File: src/rtl/dfd_arb_pkg.sv
// Shared defaults and lane record for the multi-grant round-robin arbiter.
package dfd_arb_pkg;

  localparam int unsigned DEF_NUM_REQ    = 8;
  localparam int unsigned DEF_NUM_LANES  = 3;
  localparam int unsigned DEF_DATA_WIDTH = 4;
  localparam int unsigned DEF_IDX_W      = (DEF_NUM_REQ > 1) ? $clog2(DEF_NUM_REQ) : 1;

  typedef struct packed {
    logic                      valid;
    logic [DEF_DATA_WIDTH-1:0] data;
    logic [DEF_IDX_W-1:0]      src;
  } lane_t;

endpackage

File: src/rtl/generic_ffs_N.sv
// Finds the first NUM_SEL set bits of a vector, scanning low-to-high or high-to-low.
module generic_ffs_N #(
  parameter int unsigned WIDTH   = 8,
  parameter int unsigned NUM_SEL = 3,
  parameter bit          DIR_L2H = 1'b1,
  parameter int unsigned IDX_W   = (WIDTH > 1) ? $clog2(WIDTH) : 1
) (
  input  logic [WIDTH-1:0]                i_vec,
  output logic [NUM_SEL-1:0]              o_sel_vld_c,
  output logic [NUM_SEL-1:0][IDX_W-1:0]   o_sel_idx_c
);

  logic [WIDTH-1:0] w_rem;
  logic             w_found;

  // Each slot takes the next remaining set bit in scan order, then clears it.
  always_comb begin
    w_rem       = i_vec;
    w_found     = 1'b0;
    o_sel_vld_c = '0;
    o_sel_idx_c = '0;
    for (int j = 0; j < int'(NUM_SEL); j++) begin
      w_found = 1'b0;
      for (int i = 0; i < int'(WIDTH); i++) begin
        if (!w_found && w_rem[DIR_L2H ? i : (int'(WIDTH) - 1 - i)]) begin
          w_found        = 1'b1;
          o_sel_vld_c[j] = 1'b1;
          o_sel_idx_c[j] = IDX_W'(DIR_L2H ? i : (int'(WIDTH) - 1 - i));
          w_rem[DIR_L2H ? i : (int'(WIDTH) - 1 - i)] = 1'b0;
        end
      end
    end
  end

endmodule

File: src/rtl/dfd_multi_grant_arb.sv
// Round-robin arbiter granting up to one requester per free output lane each cycle.
module dfd_multi_grant_arb
  import dfd_arb_pkg::*;
#(
  parameter int unsigned NUM_REQ    = DEF_NUM_REQ,
  parameter int unsigned NUM_LANES  = DEF_NUM_LANES,
  parameter int unsigned DATA_WIDTH = DEF_DATA_WIDTH,
  parameter int unsigned IDX_W      = (NUM_REQ > 1) ? $clog2(NUM_REQ) : 1
) (
  input  logic                                 clk,
  input  logic                                 reset,
  input  logic [NUM_REQ-1:0]                   req_valid,
  input  logic [NUM_REQ-1:0][DATA_WIDTH-1:0]   req_data,
  output logic [NUM_REQ-1:0]                   req_ready,
  output logic [NUM_LANES-1:0]                 lane_valid,
  output logic [NUM_LANES-1:0][DATA_WIDTH-1:0] lane_data,
  output logic [NUM_LANES-1:0][IDX_W-1:0]      lane_src,
  input  logic [NUM_LANES-1:0]                 lane_ready,
  output logic [15:0]                          grant_cnt
);

  localparam int unsigned SUM_W = IDX_W + 1;
  localparam int unsigned CNT_W = $clog2(NUM_LANES + 1);

  logic [NUM_LANES-1:0]                 r_lane_valid;
  logic [NUM_LANES-1:0][DATA_WIDTH-1:0] r_lane_data;
  logic [NUM_LANES-1:0][IDX_W-1:0]      r_lane_src;
  logic [IDX_W-1:0]                     r_rr_ptr;
  logic [15:0]                          r_grant_cnt;

  logic [NUM_LANES-1:0]            w_free;
  logic [CNT_W-1:0]                w_free_cnt;
  logic [NUM_REQ-1:0]              w_rot;
  logic [SUM_W-1:0]                w_rot_sum;
  logic [NUM_LANES-1:0]            w_sel_vld;
  logic [NUM_LANES-1:0][IDX_W-1:0] w_sel_idx;
  logic [NUM_LANES-1:0]            w_sel_ok;
  logic [NUM_LANES-1:0][IDX_W-1:0] w_real;
  logic [SUM_W-1:0]                w_unrot_sum;
  logic [NUM_REQ-1:0]              w_req_ready;
  logic [CNT_W-1:0]                w_n_grant;
  logic [IDX_W-1:0]                w_ptr_nxt;
  logic [NUM_LANES-1:0]            w_lane_load;
  logic [NUM_LANES-1:0][IDX_W-1:0] w_lane_pick;
  logic [CNT_W-1:0]                w_prefix;
  logic [16:0]                     w_cnt_sum;

  // Free lanes and their count bound how many requesters may be granted.
  always_comb begin
    w_free     = ~r_lane_valid | lane_ready;
    w_free_cnt = '0;
    for (int k = 0; k < int'(NUM_LANES); k++) begin
      if (w_free[k]) w_free_cnt = w_free_cnt + CNT_W'(1);
    end
  end

  // Rotate requests so the round-robin pointer lands on bit 0.
  always_comb begin
    w_rot     = '0;
    w_rot_sum = '0;
    for (int i = 0; i < int'(NUM_REQ); i++) begin
      w_rot_sum = SUM_W'(i) + {1'b0, r_rr_ptr};
      if (w_rot_sum >= SUM_W'(NUM_REQ)) w_rot_sum = w_rot_sum - SUM_W'(NUM_REQ);
      w_rot[i] = req_valid[w_rot_sum[IDX_W-1:0]];
    end
  end

  generic_ffs_N #(
    .WIDTH   (NUM_REQ),
    .NUM_SEL (NUM_LANES),
    .DIR_L2H (1'b1),
    .IDX_W   (IDX_W)
  ) u_ffs (
    .i_vec       (w_rot),
    .o_sel_vld_c (w_sel_vld),
    .o_sel_idx_c (w_sel_idx)
  );

  // Un-rotate selections, drop those beyond the free-lane count, advance pointer.
  always_comb begin
    w_sel_ok    = '0;
    w_real      = '0;
    w_unrot_sum = '0;
    w_req_ready = '0;
    w_n_grant   = '0;
    w_ptr_nxt   = r_rr_ptr;
    for (int j = 0; j < int'(NUM_LANES); j++) begin
      w_unrot_sum = {1'b0, w_sel_idx[j]} + {1'b0, r_rr_ptr};
      if (w_unrot_sum >= SUM_W'(NUM_REQ)) w_unrot_sum = w_unrot_sum - SUM_W'(NUM_REQ);
      w_real[j]   = w_unrot_sum[IDX_W-1:0];
      w_sel_ok[j] = w_sel_vld[j] && (CNT_W'(j) < w_free_cnt);
      if (w_sel_ok[j]) begin
        w_req_ready[w_real[j]] = 1'b1;
        w_n_grant              = w_n_grant + CNT_W'(1);
        w_ptr_nxt              = (w_real[j] == IDX_W'(NUM_REQ - 1)) ? '0 : w_real[j] + IDX_W'(1);
      end
    end
  end

  // The j-th grant goes to the free lane preceded by exactly j free lanes.
  always_comb begin
    w_lane_load = '0;
    w_lane_pick = '0;
    w_prefix    = '0;
    for (int k = 0; k < int'(NUM_LANES); k++) begin
      if (w_free[k]) begin
        for (int j = 0; j < int'(NUM_LANES); j++) begin
          if ((CNT_W'(j) == w_prefix) && w_sel_ok[j]) begin
            w_lane_load[k] = 1'b1;
            w_lane_pick[k] = w_real[j];
          end
        end
        w_prefix = w_prefix + CNT_W'(1);
      end
    end
  end

  assign w_cnt_sum = {1'b0, r_grant_cnt} + 17'(w_n_grant);

  always_ff @(posedge clk) begin
    if (reset) begin
      r_lane_valid <= '0;
      r_lane_data  <= '0;
      r_lane_src   <= '0;
      r_rr_ptr     <= '0;
      r_grant_cnt  <= '0;
    end else begin
      for (int k = 0; k < int'(NUM_LANES); k++) begin
        if (w_free[k]) begin
          r_lane_valid[k] <= w_lane_load[k];
          if (w_lane_load[k]) begin
            r_lane_data[k] <= req_data[w_lane_pick[k]];
            r_lane_src[k]  <= w_lane_pick[k];
          end
        end
      end
      r_rr_ptr    <= w_ptr_nxt;
      r_grant_cnt <= w_cnt_sum[16] ? 16'hFFFF : w_cnt_sum[15:0];
    end
  end

  assign req_ready  = reset ? '0 : w_req_ready;
  assign lane_valid = r_lane_valid;
  assign lane_data  = r_lane_data;
  assign lane_src   = r_lane_src;
  assign grant_cnt  = r_grant_cnt;

endmodule

File: config.mk
export PLATFORM = ihp-sg13g2
export DESIGN_NAME = dfd_multi_grant_arb
export DESIGN_NICKNAME = d
export VERILOG_FILES = /design/src/rtl/dfd_arb_pkg.sv /design/src/rtl/generic_ffs_N.sv /design/src/rtl/dfd_multi_grant_arb.sv
export SDC_FILE = /design/constraint.sdc
export NUM_CORES = 1
export LEC_CHECK = 0
export ABC_CLOCK_PERIOD_IN_PS = 4400
export BUFFER_PORTS_ARGS = -buffer_cell sg13g2_buf_2
export CAP_MARGIN = 20
export CORE_ASPECT_RATIO = 1.4
export CORE_MARGIN = 20
export CORE_UTILIZATION = 59
export CTS_CLUSTER_DIAMETER = 40
export DETAILED_ROUTE_END_ITERATION = 10
export PLACE_DENSITY = 0.83
export SETUP_SLACK_MARGIN = 0.2
export SLEW_MARGIN = 10
export SYNTH_ARGS = -nofsm -noshare
export SYNTH_HDL_FRONTEND = slang
export SYNTH_HIERARCHICAL = 1
export SYNTH_SLANG_ARGS = --single-unit
File: constraint.sdc
create_clock -name clk -period 4.4 [get_ports clk]
set_input_delay 0.88 -clock clk [delete_from_list [all_inputs] [get_ports clk]]
set_output_delay 0.88 -clock clk [all_outputs]
set_load 0.02 [all_outputs]
==> impl_results.md, run 1 <==
- Status: completed
- Tmin final: 4.10 ns
- Core ar.: 13700 sq um
- Max Root-Sink Buffers: 2
- Wire per inst: 25.6 um
- Max-fanout violation count: 0
- Chip height: 182 um
- PnR worst setup slack: 0.303 ns
- Reg2Reg Launch Point: r_rr_ptr[1]
- # port buffers: 92
- Crit Path Category: in -> out
- Slowest stage cell, crit path: mux2_1
- Ports: 93
- Syn Area/Cell: 14.2 sq um
- Fin. max-slew vios: 0
- Post-synthesis cell count: 594
- Antenna-violating nets left: 0
- Crit Path Max Fanout: 6
- Max-capacitance violation count: 0
- Via-per-instance ratio: 6.61
- Reg2reg setup slack: 0.67 ns
- Worst Path Required: 3.52 ns
- Highest Clock Rate: 244 MHz
- RSZ-0062 raised after global routing: false
- Antenna violations before repair: 0
- Peak per-stage delay on the critical path: 0.19 ns
- Part of the Yosys area used for sequential elements: 24.9%
- Largest net degree at the start of global routing: 9
- Pre-CTS setup slack: 0.195 ns
- Setup crit end kind: primary output
- Setup TNS: 0 ns
- Crit share post-route: 93.1%
- Leading cell type in the layout, fill and taps excluded: buf_2
- Via Count: 5040
- Non-filler instance count after layout: 762
- Post-synthesis register bit count: 43
- Vias in the first global route: 4542
- Clk_skew: 0.0102 ns
- Final Net Count: 804
- Tot GR Track Use: 10.3%
- DRC viols: 0
- Grt ovf: 0
- Num tapcells: 0
- Routed WL: 19500 um
- Commonest non-fill, non-tap cells in the layout: buf_2 (99), buf_1 (60), a21oi_1 (57), nor2_1 (55), nand2_1 (53)
- Synth unique cells: 42
- Ys flop type: dfrbpq_1
- # rows: 36
- Initial DRC Count: 379
- Startpoint types: input pin
- R2R depth: 20
- Final hold viol count: 0
- Initial Utilization: 61.6%
- Tightest Hold Check Type: reg -> reg
- Chain of cells forming the critical path: buf_2, mux2_1, mux2_1, mux2_1, buf_1, or2_2, a21oi_1, nor2b_1, o21ai_1, nand4_1, o21ai_1, nand2_1, a21oi_1, xnor2_1, buf_2, buf_1, a22oi_1, a21oi_1, buf_2
- CTS tree: built
- Clock-pin slew on the worst setup and hold paths: 0.04 ns
- Hold path cells: 2
- Hold wc startpoint: lane_data[9]
- Routability Congestion: 0.526
- Critical Path AT: 3.22 ns
- Antenna diodes: 0
- Post-Place Cells: 737
- CTS Buf Count: 9
- First-pass GRT wire length: 30100 um
- Worst hold endpoint: lane_data[9]
- Die area: 25600 sq um
- Final HPWL DP: 16400 um
- Mapped Area: 8450 sq um
- Clk sinks: 43
- Worst-skew pair later-pin latency: 0.24 ns
- Die W: 141 um
- # H-tree levels: 3
- Share of layout cells above drive strength 1: 18.0%
- Worst slew pin tran: 0.503 ns
- Worst reg2reg endpoint: grant_cnt[2]
- Rel. slew slack: 79.9%
- # setup viols final: 0
- CTS root buf: buf_4
- Area Overhead vs Synth: 13.5%
- Synth warnings: 4
- First-pass DRT Iterations: 4
metal layers:
metal | wire length [um] | vias up | track usage (%)
Metal1 | - | 2449 | -
Metal4 | 1840 | 6 | 0.611
Metal5 | 18 | - | 0
Metal3 | 7170 | 295 | 12.9
Metal2 | 10500 | 2290 | 29.5
stage by stage:
step	area, sq um	util, %	hold WS, ns
final	9590	69.9	0.297
after global routing	9590	69.9	0.314
after CTS	9510	69.3	0.300
after detailed placement	9330	68.0	0.287
after global placement	9330	68.0	0.283
after floorplan	8760	-	0.331
cell families (layout without fill, tap and decap cells):
family / Yosys count / after routing / share of synthesized area [%]
and+or+nand+nor: 246 / 246 / 26.0
muxes: 56 / 56 / 16.1
xor gates and xnor gates: 40 / 40 / 6.87
buffers and inverters: 72 / 198 / 9.53
other: 1 / 43 / 0.0859
AOI/OAI and AO/OA: 136 / 136 / 16.6
DFF: 43 / 43 / 24.9
worst max-delay path by stage:
stage	startpoint	endpoint	slack (ns)	cells after the start
after global placement	req_valid[0]	req_ready[7]	0.28	17
final	req_valid[4]	req_ready[0]	0.30	19
after detailed placement	req_valid[0]	req_ready[6]	0.19	17
after global routing	req_valid[4]	req_ready[0]	0.18	19
after CTS	req_valid[0]	req_ready[4]	0.22	17
after floorplan	req_valid[5]	req_ready[7]	0.63	17
cell type report:
class / count / area (sq um)
clock buffer: 9 / 131
clock inverter: 5 / 27.2
fill: 702 / 4120
inverter: 25 / 138
multi-input combinational: 478 / 5550
sequential: 43 / 2110
tie: 43 / 312
timing repair buffer: 159 / 1330
cells in the mapped netlist, types with 15 or more instances:
cell type  instances  area [sq um]
xnor2_1           28           406
a22oi_1           15           163
nand2_1           54           392
inv_1             24           131
mux4_1            17           648
nor3_1            31           281
mux2_1            38           689
dfrbpq_1          43          2110
a21oi_1           57           517
nand3_1           19           172
nor2_1            56           406
o21ai_1           36           327
buf_1             17           123
what timing repair did:
item,CTS,global route
resized for setup,0,5
pin swaps,1,4
hold buffers,0,0
setup buffers,2,9
gates cloned,0,0
setup endpoints to repair,2,8
state kept, by name (all words and copies together) (netlist names):
name        count
lane_data      12
grant_cnt      16
r_rr_ptr        3
lane_valid      3
lane_src        9
worst max-delay path, delay by kind of cell:
kind                   cells  cell delay (ns)
AO/OA/AOI/OAI              6             0.62
buffers and inverters      5             0.56
AND/OR/NAND/NOR            4             0.52
multiplexers               3             0.47
XOR/XNOR                   1             0.15
Power of run 1 is left out: the tool's default activity adds up to more than one toggle a clock period on the data nets, which glitch-free logic cannot reach.
==> inputs of run 2 (changes only) <==
--- a/config.mk
+++ b/config.mk
@@ -9,7 +9,6 @@
 export BUFFER_PORTS_ARGS = -buffer_cell sg13g2_buf_2
 export CAP_MARGIN = 20
 export CORE_ASPECT_RATIO = 1.4
-export CORE_MARGIN = 20
 export CORE_UTILIZATION = 59
 export CTS_CLUSTER_DIAMETER = 40
 export DETAILED_ROUTE_END_ITERATION = 10
==> run 2 against run 1 <==
Against the previous run: register-to-register slack improved by 0.03 ns; non-clock buffer count rose by 8; first-iteration DRC count rose by 11%; hold slack got worse by 0.00056 ns; count of clock-buffer cells in the layout did not move; critical endpoint is now req_ready[7].
==> impl_results.md, run 2 (same netlist as run 1, synthesis figures left out) <==
- Wire per inst: 25.4 um
- Area Overhead vs Synth: 15.5%
- Highest Clock Rate: 241 MHz
- Routability Congestion: 0.493
- Chain of cells forming the critical path: buf_2, mux2_1, mux2_1, mux2_2, buf_1, nand2_1, a221oi_1, nand2b_1, nand2b_1, nand3_1, nand4_1, buf_2, buf_1, xnor2_1, inv_1, and2_1, a221oi_1, nor2_1, buf_2
- Initial Utilization: 60.0%
- CTS tree: built
- Setup TNS: 0 ns
- Via Count: 5198
- Tightest Hold Check Type: reg -> reg
- Die W: 136 um
- DRC viols: 0
- # fillers: 687
- Rel. slew slack: 79.7%
- Chip height: 177 um
- Final hold viol count: 0
- Commonest non-fill, non-tap cells in the layout: buf_2 (96), buf_1 (68), a21oi_1 (57), nor2_1 (55), nand2_1 (52)
- Worst slew pin tran: 0.509 ns
- Minimum hold slack: 0.296 ns
- First-pass DRT Iterations: 4
- Grt ovf: 0
- Crit Path Max Fanout: 8
- CTS Hold Bufs: 0
- Crit share post-route: 94.2%
- Clk sinks: 43
- Initial DRC Count: 419
- Crit Path Category: in -> out
- Clk_skew: 0.00294 ns
- Metal3 WL: 7230 um
- Worst-skew pair later-pin latency: 0.18 ns
- Startpoint types: input pin
- Setup crit end kind: primary output
- Hold wc startpoint: lane_data[1]
- # H-tree levels: 3
- # port buffers: 92
- Most common cell on crit path: buf_2
- Tot GR Track Use: 10.7%
- Critical Path AT: 3.26 ns
- Routed WL: 19600 um
- Hold path cells: 2
- CTS Buf Count: 9
- Max reg flops: 16
- Max-fanout violation count: 0
- Die area: 24100 sq um
- Via-per-instance ratio: 6.75
- Vias in the first global route: 4593
- Largest net degree at the start of global routing: 9
- Reg2reg setup slack: 0.70 ns
- # setup viols final: 0
- CTS root buf: buf_8
- Reg2Reg Launch Point: r_rr_ptr[1]
- Fin. max-slew vios: 0
- Core ar.: 14100 sq um
- Final Net Count: 812
- Share of layout cells above drive strength 1: 18.1%
- Num tapcells: 0
- R2R depth: 21
- # rows: 37
- First-pass GRT wire length: 29500 um
- Ports: 93
- Max-capacitance violation count: 0
- Worst Path Required: 3.52 ns
- Status: completed
- Antenna-violating nets left: 0
- Clock-pin slew on the worst setup and hold paths: 0.03 ns
- Final HPWL DP: 15900 um
- RSZ-0062 raised after global routing: true
- Tmin final: 4.14 ns
- Worst reg2reg endpoint: lane_data[11]
- Peak per-stage delay on the critical path: 0.24 ns
- Worst hold endpoint: lane_data[1]
- WL Metal4: 2050 um
- Antenna diodes: 0
- Max Root-Sink Buffers: 2
- Post-route Metal2 wirelength: 10300 um
- Antenna violations before repair: 0
- Slowest stage cell, crit path: a221oi_1
- Leading cell type in the layout, fill and taps excluded: buf_2
## run 2: layer usage
metal	track usage (%)	share of wire (%)	up-vias
Metal2	30.3	53	2364
Metal1	-	-	2472
Metal4	0.472	10	0
Metal5	0	0	-
Metal3	13.6	37	362
## run 2: worst max path at each step
stage / start / to / slack (ns)
2_1_floorplan: req_valid[5] / req_ready[7] / 0.63
3_3_place_gp: req_valid[1] / req_ready[7] / 0.21
3_5_place_dp: req_valid[2] / req_ready[7] / 0.15
4_1_cts: req_valid[2] / req_ready[7] / 0.22
5_1_grt: req_valid[0] / req_ready[7] / 0.11
6_report: req_valid[2] / req_ready[7] / 0.26
## run 2: metrics by stage
stage               utilization, %  area [sq um]  instances  worst slack [ns]
floorplan                        -          8760        636             0.634
global placement              66.5          9370        739             0.207
detailed placement            66.5          9370        739             0.151
CTS                           68.3          9630        755             0.217
global route                  69.2          9760        770             0.107
finish                        69.2          9760        770             0.257
## run 2: critical path: cells and delay by family
family	cells	cell delay, ns
XOR/XNOR	1	0.14
AO/OA/AOI/OAI	2	0.44
AND/OR/NAND/NOR	7	0.76
multiplexers	3	0.39
buffers and inverters	6	0.64
## run 2: timing repair
item                                    4_1_cts  5_1_grt
cloned                                        0        0
endpoints found under the setup margin        3       19
pin swaps                                     1        9
setup buffers                                 2       15
resized for setup                             0        6
## run 2: area by class of cell
type                       instances  area [sq um]  area share, %
multi-input combinational        478          5550           56.8
sequential                        43          2110           21.6
clock buffer                       9           212           2.17
clock inverter                     5          27.2          0.279
tie                               43           312           3.20
inverter                          25           138           1.41
timing repair buffer             167          1420           14.5
Power of run 2 is left out for the same reason.
